--- src/rtl/store_merge_unit.sv ---
// store_merge_unit
// Store-side partner of the load byte-extraction path. Takes word and byte
// stores from the core and writes them to a word-organised data memory.
// Byte stores normally read the target word, replace one lane and write it
// back. Lane 0 is bits 7:0 and lane 3 is bits 31:24.
//
// Optional feature macro: STORE_BYTE_MASK_EN
//   When defined, the memory port gains byte enables (mem_be). Byte stores then
//   write straight through with a one-hot mask and skip the read phase.
//
// Ports:
//   clk, reset         rising-edge clock, asynchronous active-high reset
//   req_valid/ready    store request handshake (ready only while idle)
//   addr, wdata        byte address and store data (byte stores use wdata[7:0])
//   store_select       0 = word store, 1 = byte store
//   done               one-cycle pulse in the cycle the memory write occurs
//   mem_addr           word-aligned memory address
//   mem_re, mem_rdata  read strobe and read data (data valid one cycle later)
//   mem_we, mem_wdata  write strobe and write data
//   mem_be             byte write enables (STORE_BYTE_MASK_EN only)
module store_merge_unit #(
    parameter int unsigned ADDR_W = 32
) (
    input  logic              clk,
    input  logic              reset,
    input  logic              req_valid,
    output logic              req_ready,
    input  logic [ADDR_W-1:0] addr,
    input  logic [31:0]       wdata,
    input  logic              store_select,
    output logic              done,
    output logic [ADDR_W-1:0] mem_addr,
    output logic              mem_re,
    input  logic [31:0]       mem_rdata,
    output logic              mem_we,
    output logic [31:0]       mem_wdata
`ifdef STORE_BYTE_MASK_EN
    ,
    output logic [3:0]        mem_be
`endif
);

    localparam int unsigned DATA_W = 32;
    localparam int unsigned LANE_W = 8;
    localparam int unsigned LANES  = DATA_W / LANE_W;
    localparam int unsigned OFS_W  = 2;

    typedef enum logic [1:0] {
        S_IDLE = 2'd0,
        S_RD   = 2'd1,
        S_WAIT = 2'd2,
        S_WR   = 2'd3
    } state_t;

    state_t              state;
    state_t              state_nx;

    // Request context captured at acceptance, needed for the merge
    logic [OFS_W-1:0]    offset_q;
    logic [OFS_W-1:0]    offset_nx;
    logic [LANE_W-1:0]   byte_q;
    logic [LANE_W-1:0]   byte_nx;

    // Next values of the registered outputs
    logic                req_ready_nx;
    logic                done_nx;
    logic                mem_re_nx;
    logic                mem_we_nx;
    logic [ADDR_W-1:0]   mem_addr_nx;
    logic [DATA_W-1:0]   mem_wdata_nx;
`ifdef STORE_BYTE_MASK_EN
    logic [LANES-1:0]    mem_be_nx;
`endif

    // Replace lane ofs of word with b, keeping the other lanes
    function automatic logic [DATA_W-1:0] merge_lane(
        input logic [DATA_W-1:0] word,
        input logic [LANE_W-1:0] b,
        input logic [OFS_W-1:0]  ofs
    );
        logic [DATA_W-1:0] r;
        r = word;
        for (int i = 0; i < int'(LANES); i++) begin
            if (ofs == OFS_W'(i)) begin
                r[i*LANE_W +: LANE_W] = b;
            end
        end
        return r;
    endfunction

    // State and captured-context registers
    always_ff @(posedge clk or posedge reset) begin
        if (reset) begin
            state    <= S_IDLE;
            offset_q <= '0;
            byte_q   <= '0;
        end else begin
            state    <= state_nx;
            offset_q <= offset_nx;
            byte_q   <= byte_nx;
        end
    end

    // Next-state and next-output decode
    always_comb begin
        state_nx     = state;
        offset_nx    = offset_q;
        byte_nx      = byte_q;
        mem_addr_nx  = mem_addr;
        mem_wdata_nx = mem_wdata;
`ifdef STORE_BYTE_MASK_EN
        mem_be_nx    = '0;
`endif

        case (state)
            S_IDLE: begin
                if (req_valid) begin
                    offset_nx   = addr[OFS_W-1:0];
                    byte_nx     = wdata[LANE_W-1:0];
                    // Low address bits never reach memory; the write is word aligned
                    mem_addr_nx = {addr[ADDR_W-1:OFS_W], OFS_W'(0)};
                    if (store_select) begin
`ifdef STORE_BYTE_MASK_EN
                        state_nx     = S_WR;
                        mem_wdata_nx = DATA_W'(wdata[LANE_W-1:0]) << {addr[OFS_W-1:0], 3'b000};
                        mem_be_nx    = LANES'(1) << addr[OFS_W-1:0];
`else
                        state_nx     = S_RD;
`endif
                    end else begin
                        state_nx     = S_WR;
                        mem_wdata_nx = wdata;
`ifdef STORE_BYTE_MASK_EN
                        mem_be_nx    = '1;
`endif
                    end
                end
            end
            S_RD: begin
                state_nx = S_WAIT;
            end
            S_WAIT: begin
                // Read data is valid now; the merged word becomes the write data
                state_nx     = S_WR;
                mem_wdata_nx = merge_lane(mem_rdata, byte_q, offset_q);
            end
            S_WR: begin
                state_nx = S_IDLE;
            end
            default: begin
                state_nx = S_IDLE;
            end
        endcase

        // Strobes are decoded from the upcoming state so they are registered
        req_ready_nx = (state_nx == S_IDLE);
        mem_we_nx    = (state_nx == S_WR);
        done_nx      = (state_nx == S_WR);
`ifdef STORE_BYTE_MASK_EN
        mem_re_nx    = 1'b0;
`else
        mem_re_nx    = (state_nx == S_RD);
`endif
    end

    // Output registers; reset drops the strobes immediately
    always_ff @(posedge clk or posedge reset) begin
        if (reset) begin
            req_ready <= 1'b1;
            done      <= 1'b0;
            mem_re    <= 1'b0;
            mem_we    <= 1'b0;
            mem_addr  <= '0;
            mem_wdata <= '0;
        end else begin
            req_ready <= req_ready_nx;
            done      <= done_nx;
            mem_re    <= mem_re_nx;
            mem_we    <= mem_we_nx;
            mem_addr  <= mem_addr_nx;
            mem_wdata <= mem_wdata_nx;
        end
    end

`ifdef STORE_BYTE_MASK_EN
    // Byte enables are only non-zero during the write cycle
    always_ff @(posedge clk or posedge reset) begin
        if (reset) begin
            mem_be <= '0;
        end else begin
            mem_be <= mem_be_nx;
        end
    end
`endif

    // Read and write strobes are mutually exclusive
    a_re_we_excl: assert property (@(posedge clk) disable iff (reset) !(mem_re && mem_we));

endmodule
--- config.mk ---
export PLATFORM = ihp-sg13g2
export DESIGN_NAME = store_merge_unit
export DESIGN_NICKNAME = d
export VERILOG_FILES = /design/src/rtl/store_merge_unit.sv
export SDC_FILE = /design/constraint.sdc
export NUM_CORES = 1
export LEC_CHECK = 0
export BUFFER_PORTS_ARGS = -buffer_cell sg13g2_buf_2
export CAP_MARGIN = 20
export CORE_ASPECT_RATIO = 0.9
export CORE_UTILIZATION = 30
export CTS_CLUSTER_DIAMETER = 150
export CTS_CLUSTER_SIZE = 6
export DETAILED_ROUTE_END_ITERATION = 12
export REMOVE_ABC_BUFFERS = 1
export SYNTH_ARGS = -nofsm -noshare
export SYNTH_HDL_FRONTEND = slang
export SYNTH_SLANG_ARGS = --single-unit
--- constraint.sdc ---
create_clock -name clk -period 1.45 [get_ports clk]
set_input_delay 0 -clock clk [delete_from_list [all_inputs] [get_ports clk]]
set_output_delay 0 -clock clk [all_outputs]
set_load 0.02 [all_outputs]
# Word-level counts from Yosys, hierarchy flattened
# Cells that the tools add are included.
# classes
add_sub_neg,0
magnitude_cmp,0
n_eq_ne,10
mul,0
bitwise_logic,0
mux,10
div_mod_pow,0
n_reduce_logical,6
n_shift,0
# op_table
op,n
32-bit 2-to-1 mux,2
32-bit one-hot mux with 2 select lines,1
8-bit 2-to-1 mux,4
"2-bit == test, second input constant",5
2-bit one-hot mux with 4 select lines,1
"2-bit by 1-bit == test with 1-bit output, second input constant",3
2-bit zero test,3
2-bit 2-to-1 mux,2
"2-bit != test, second input constant",2
3-bit AND reduction,1
2-bit AND reduction,1
2-bit nonzero test,1
# word_totals
word_cells,34
register_bits,77
input_bits,100
output_inout_bits,68
latchBits,0
romBits,0
ramBits,0
n_memories,0

# Depth between registers and ports, before layout
# Gate-level depths: netlist of the first run.
# logic_depth
depth_word,4
ltp_mapped,6

# Worst setup path after synthesis of the first run
# Ideal clock, no wire load.
# synth_timing
kind,register to register
startpoint,register state[0]
endpoint,register mem_wdata[11]
slack_ps,567
required_time_ps,1330
t_arrival_ps,762
setup_time_ps,120
n_path_buf,2
path_stages_with_launch,6
synth_period_minus_slack_ps,883
cell_sequence,dfrbpq_1 > buf_2 > nor3_2 > buf_8 > nand2_1 > nand3_1
# synth_between
elab_chain_cells,3
# synth_rtl
element,line,text
"start, declared",55,state_t state;
"start signal, assigned",98,state <= state_nx;
2-bit == test or 2-bit zero test (tied branches),115,case (state)
2-bit nonzero test (no line) or 2-bit != test (tied branches),--,
3-bit AND reduction (no line),--,
"end signal, assigned",181,mem_wdata <= mem_wdata_nx;
"end, declared",36,output logic [31:0] mem_wdata
# Parallel ways exist; a longest one is shown, timed or not.
# A chain may end at the register's enable or synchronous reset.

# Final worst setup path of the first run
# layout_timing
startpoint,input store_select
endpoint,register mem_wdata[29]
# layout_between
elab_chain_cells,2
# layout_rtl
element,line,text
"start, declared",30,"input logic store_select,"
2-bit != test (no line),--,
3-bit AND reduction (no line),--,
# Every way passes these cells.

==> metrics, run 1 <==
status=finished, violations left; violated checks=max-fanout violations; delay-heaviest family, CP=buffers and inverters; max-fanout violation count=1; total power=11.0 mW; highest-count cells in the layout ignoring fill and taps=169 x buf_2, 98 x dlygate4sd3_1, 77 x dfrbpq_1, 64 x mux2_1, 50 x nand2_1; unrepaired setup endpoints after global routing=false; Metal3 usage=0.121; Worst path depth=7; core area=22200 um^2; DRT antenna net count=0; largest net degree at the start of global routing=17; PwrDens=1020 nW/um^2; Tightest Pin Transition=0.370 ns; most common cell after layout, fill and taps aside=buf_2; # clock sinks=77; post-synth top area cell=dfrbpq_1; Reg clk slew, reported paths=0.03 ns; Clk pwr share=0.214; Mean Syn Cell Area=19.5 um^2; Fin Hold WS=0.0197 ns; VDD IR-drop max=0.0108 V; CP peak stage delay=0.38 ns; initial core utilization=0.307; drt pass-1 iters=4; MaxCap Viol Count=0; DR WL/cell=29.4 um; Crit path arrival time=1.56 ns; Worst Setup EP=mem_wdata[29]$_DFFE_PP0P_; GP Congestion=0.555; Hold Crit Class=input port to register; I/O Buffers=165; initial antenna violation count=0; share of layout cells above drive strength 1=0.294; switching share of total power=0.275; synth unique cells=20; startpoint types=input port; Final Non-Filler Cells=650; Slowest cell on crit path=dlygate4sd3_1; number of top-level pins=168; Final HPWL DP=14200 um; sequential share of power=0.446; Setup crit start=store_select; min Tclk post-route=1.38 ns; cts bufs inserted=17; Post-route DRC=0; vias in the first global route=3929; first-pass GRT wire length=28900 um; Post-CTS Hold Fix Bufs=98; P_int=7.95 mW; cell mode on critical path=dlygate4sd3_1; Layout area overhead=58.8%; Final Hold Vio Count=0; vias=3608; # rows=37; Initial DRC Count=148; final count of pins violating max slew=0; Synth area leaders=dfrbpq_1 55%, mux2_1 17%, nand2_1 5.3%, a22oi_1 3.8%, nand3_1 3.2%; die area=34400 um^2; global-route usage over all layers=0.0756; static leakage=818 nW; GR Overflow Total=0; synthesis-stage register bit count=77; CP Capture Type=register; final setup fails=0; final cycle utilization of the critical path=0.954; R2R Setup Slk=0.12 ns; vias per inst=5.55; r2r endpoint=mem_wdata[29]$_DFFE_PP0P_; Worst R2R Start=state[0]$_DFF_PP0_; logic gate share of total power=0.341; placed instance count=532; cell area after synthesis=6800 um^2; final net count=749; # diodes=0; Clock Latency Late Sink=0.29 ns; Sw Pwr=3.01 mW; Clock Path Buffers=2; Mapped Cells=349; CTS tree=built; FILL cells=1223; sequential share of the synthesized area=0.555; Clock Skew=0.00368 ns; setup bufs post-CTS=0; Root Driver=buf_8; crit-path max FO=8; H-tree depth=4; Buf/Inv on CP=3; CP required=1.63 ns; WS Path Type=input port to register; Worst R2R Path Depth=5; Metal4 Use GR=0.000900; die height=178 um; synth warn=1; # Taps=0; Max Clock Freq=723 MHz; post-layout utilization of the core=0.487; Critical Path, Cell by Cell=dlygate4sd3_1, buf_2, nand2b_1, nor3_2, a221oi_1, o21ai_1, dlygate4sd3_1; WL final=19100 um; CTS resizes=0; routing usage on Metal2=0.187; Top Usage Layer GRT=Metal2; share of the synthesized area in the top cell type=0.555; Die X=194 um; Slew headroom=0.853
[worst min path at each step]
stage | start | to | slack, ns | depth (start not counted)
2_1_floorplan | req_valid | mem_re$_DFF_PP0_ | 0.09 | 1
3_3_place_gp | wdata[22] | mem_wdata[22]$_DFFE_PP0P_ | 0.19 | 3
3_5_place_dp | store_select | mem_re$_DFF_PP0_ | 0.19 | 2
4_1_cts | mem_rdata[1] | mem_wdata[1]$_DFFE_PP0P_ | 0.008 | 4
5_1_grt | mem_rdata[1] | mem_wdata[1]$_DFFE_PP0P_ | 0.009 | 4
6_report | mem_rdata[1] | mem_wdata[1]$_DFFE_PP0P_ | 0.02 | 4
[power by group through the flow]
| stage | Combinational, mW | Sequential, mW | Clock, mW |
|---|---|---|---|
| floorplan | 1.64 | 5.33 | 0 |
| global placement | 3.46 | 4.88 | 0 |
| global route | 4.06 | 5.00 | 2.47 |
| finish | 3.74 | 4.89 | 2.34 |
| CTS | 3.75 | 4.89 | 2.40 |
| detailed placement | 3.52 | 4.90 | 0 |
[routing by layer]
| metal | wire length (um) | up-vias |
|---|---|---|
| Metal1 | - | 1887 |
| Metal5 | 0 | - |
| Metal2 | 10000 | 1642 |
| Metal4 | 466 | 0 |
| Metal3 | 8630 | 79 |
[sequential cells by signal (all words and copies together), names as in the netlist]
register,cells
mem_wdata,32
req_ready,1
mem_we,1
byte_q,8
offset_q,2
mem_re,1
state,2
mem_addr,30
[area by class of cell]
type / count / area, um^2 / share of cell area
inverter: 4 / 21.8 / 0.00202
clock buffer: 17 / 749 / 0.0694
clock inverter: 3 / 16.3 / 0.00151
multi-input combinational: 242 / 2770 / 0.257
timing repair buffer: 305 / 3450 / 0.319
sequential: 77 / 3770 / 0.349
tie: 2 / 14.5 / 0.00134
[cell families after synthesis]
group | after synthesis | share of synthesized area
AOI/OAI and AO/OA | 47 | 0.0754
muxes | 64 | 0.171
and+or+nand+nor | 131 | 0.161
DFF | 77 | 0.555
buffers and inverters | 29 | 0.0366
other | 1 | 0.00107
[tightest hold or removal path: stages]
cell     delay (ns)
buf_2          0.07
mux2_1         0.09
nand2_1        0.05
nand3_1        0.03
[cell usage after synthesis]
cell,instances
a21oi_1,12
a221oi_1,8
a22oi_1,24
and2_1,10
and3_1,4
buf_1,16
buf_2,7
buf_8,2
dfrbpq_1,77
inv_1,4
mux2_1,64
nand2_1,50
nand2b_1,4
nand3_1,24
nor2_1,13
nor2_2,1
nor2b_1,24
nor3_2,1
o21ai_1,3
tielo,1
[through the flow]
| step | TNS (ns) | instance area [um^2] | worst slack [ns] |
|---|---|---|---|
| after floorplan | -27.24 | 6580 | -0.484 |
| after global placement | 0 | 8430 | 0.338 |
| after detailed placement | 0 | 8430 | 0.271 |
| after CTS | 0 | 10800 | 0.0877 |
| after global routing | 0 | 10800 | 0.00408 |
| final | 0 | 10800 | 0.0673 |
No activity file was read; power rests on OpenSTA's default activity.
==> inputs of run 2 (changes only) <==
--- a/config.mk
+++ b/config.mk
@@ -9,9 +9,11 @@
 export CAP_MARGIN = 20
 export CORE_ASPECT_RATIO = 0.9
 export CORE_UTILIZATION = 30
+export CTS_BUF_LIST = sg13g2_buf_4 sg13g2_buf_8
 export CTS_CLUSTER_DIAMETER = 150
 export CTS_CLUSTER_SIZE = 6
 export DETAILED_ROUTE_END_ITERATION = 12
+export GPL_TIMING_DRIVEN = 0
 export REMOVE_ABC_BUFFERS = 1
 export SYNTH_ARGS = -nofsm -noshare
 export SYNTH_HDL_FRONTEND = slang
==> constraint.sdc (replaced) <==
create_clock -name clk -period 1.7 [get_ports clk]
set_input_delay 0 -clock clk [delete_from_list [all_inputs] [get_ports clk]]
set_output_delay 0 -clock clk [all_outputs]
set_load 0.02 [all_outputs]
==> run 2 against run 1 <==
- die area stayed put
- cell area is 7.3% lower
- critical endpoint is now mem_addr[23]$_DFFE_PP0P_
- the run still ends with max-fanout violations unresolved
- sequential cell count stayed put
==> metrics, run 2 (synthesis gave the netlist of run 1 again) <==
final worst setup slack=0.168 ns (+0.100 ns); highest-count cells in the layout ignoring fill and taps=171 x buf_2, 77 x dfrbpq_1, 73 x dlygate4sd3_1, 64 x mux2_1, 49 x nand2_1; unrepaired setup endpoints after global routing=false; Metal4 wire length=426 um (-8.6%); startpoint types=register; total power=8.50 mW (-23%); Placement Setup Slack=-0.237 ns (-0.508 ns); Regs by FF count=mem_wdata x32, mem_addr x30, byte_q x8; # rows=37 (unchanged); status=finished, violations left; PwrDens=849 nW/um^2 (-16%); Setup crit start=state[0]$_DFF_PP0_; Slew headroom=0.840 (-0.0123); Tightest Pin Transition=0.400 ns (+0.0307 ns); final net count=724 (-3.3%); CP required=1.81 ns (+0.18 ns); # Taps=0 (unchanged); final cycle utilization of the critical path=0.901; Root Driver=buf_8; WS Path Type=register to register; VDD IR-drop max=0.0124 V (+15%); Clock Skew=0.00577 ns (+0.00210 ns); MaxCap Viol Count=0 (unchanged); initial core utilization=0.307 (unchanged); DR WL/cell=31.5 um (+6.9%); final setup fails=0 (unchanged); Worst R2R Start=state[0]$_DFF_PP0_; CP peak stage delay=0.23 ns (-0.15 ns); cell mode on critical path=buf_2; Fin Hold WS=0.00346 ns (-0.0163 ns); Hold Path Origin=mem_rdata[26]; vias per inst=5.67 (+2.1%); Post-route DRC=0 (unchanged); core area=22200 um^2 (unchanged); # clock sinks=77 (unchanged); initial antenna violation count=0 (unchanged); I/O Buffers=165 (unchanged); Hold Crit Class=input port to register; most common cell after layout, fill and taps aside=buf_2; cts bufs inserted=17 (unchanged); Crit path arrival time=1.64 ns (+0.08 ns); routed wl Metal3=9120 um (+5.8%); Clock Path Buffers=2 (unchanged); H-tree depth=4 (unchanged); Final Hold Vio Count=0 (unchanged); crit-path max FO=8 (unchanged); Max Clock Freq=653 MHz; static leakage=845 nW (+3.3%); GP Congestion=0.553 (-0.41%); min Tclk post-route=1.53 ns; die height=178 um (unchanged); vias in the first global route=3901 (-0.71%); final count of pins violating max slew=0 (unchanged); Final HPWL DP=15000 um (+5.5%); Placed Area=8380 um^2 (-0.56%); Initial DRC Count=179 (+21%); Reg clk slew, reported paths=0.03 ns (about the same); DRT antenna net count=0 (unchanged); first-pass GRT wire length=28900 um (about the same); Critical Path, Cell by Cell=buf_1, buf_2, nor2_2, nand2_2, buf_1, buf_2, buf_2, mux2_1; vias=3542 (-1.8%); Die X=194 um (unchanged); global-route usage over all layers=0.0768 (+0.00125); WL final=19700 um (+2.8%); die area=34400 um^2 (unchanged); Design Area, Final=10000 um^2 (-7.3%); drt pass-1 iters=4 (unchanged); largest net degree at the start of global routing=17 (unchanged); Slowest cell on crit path=dfrbpq_1; CP Capture Type=register; Biggest register=mem_wdata; number of top-level pins=168 (unchanged); post-layout utilization of the core=0.452 (-0.0355); Clock Latency Late Sink=0.23 ns (-0.06 ns); # diodes=0 (unchanged); GR Overflow Total=0 (unchanged); CTS tree=built; max reg flops=32 (unchanged); Layout area overhead=47.2%; violated checks=max-fanout violations; Routed Metal2 length=10100 um (+0.88%); max-fanout violation count=1 (unchanged); share of layout cells above drive strength 1=0.307 (+0.0134)
run 2: cell type report:
class	instances	area, um^2
multi-input cells	242	2780
tie cells	2	14.5
inverters	4	21.8
fillers	1268	12100
flip-flops and latches	77	3770
repair buffers	280	3000
clock inverters	3	16.3
clock buffers	17	401
run 2: layer usage:
metal   track usage  vias to the layer above  share of wire
Metal3        0.129                       68           0.46
Metal2        0.179                     1644           0.51
Metal5            0                        -              0
Metal1            -                     1830              -
Metal4      0.00373                        0          0.022
run 2: what timing repair did:
item                       in CTS  in global routing
setup buffers                   0                  0
setup endpoints to repair      24                 23
hold endpoints to repair       75                  0
gates resized for setup         5                  3
hold buffers                   73                  0
run 2: final timing paths:
check | endpoint | slack, ns | cells after the start
setup reg to reg | mem_addr[23]$_DFFE_PP0P_ | 0.17 | 8
max in group asynchronous | mem_addr[3]$_DFFE_PP0P_ | 0.76 | 6
hold / removal | mem_wdata[26]$_DFFE_PP0P_ | 0.003 | 3
hold reg to reg | mem_addr[13]$_DFFE_PP0P_ | 0.31 | 1
setup / recovery | mem_addr[23]$_DFFE_PP0P_ | 0.17 | 8
min in group asynchronous | mem_wdata[4]$_DFFE_PP0P_ | 0.16 | 3
run 2: worst max-delay path: cells and delay by family (launching register included):
family | cells | cell delay (ns)
buf+inv | 5 | 0.83
flops | 1 | 0.23
mux | 1 | 0.18
simple gates | 2 | 0.17
run 2: through the flow:
stage	TNS (ns)	instances
after detailed placement	-3.43	532
after global routing	0	625
after global placement	-93.30	490
after CTS	0	625
final	0	625
after floorplan	-9.35	325
run 2: power by group:
group	switching [mW]	internal [mW]
combinational	1.60	1.53
clock	0.486	0.732
sequential	0.422	3.72
total	2.51	5.99
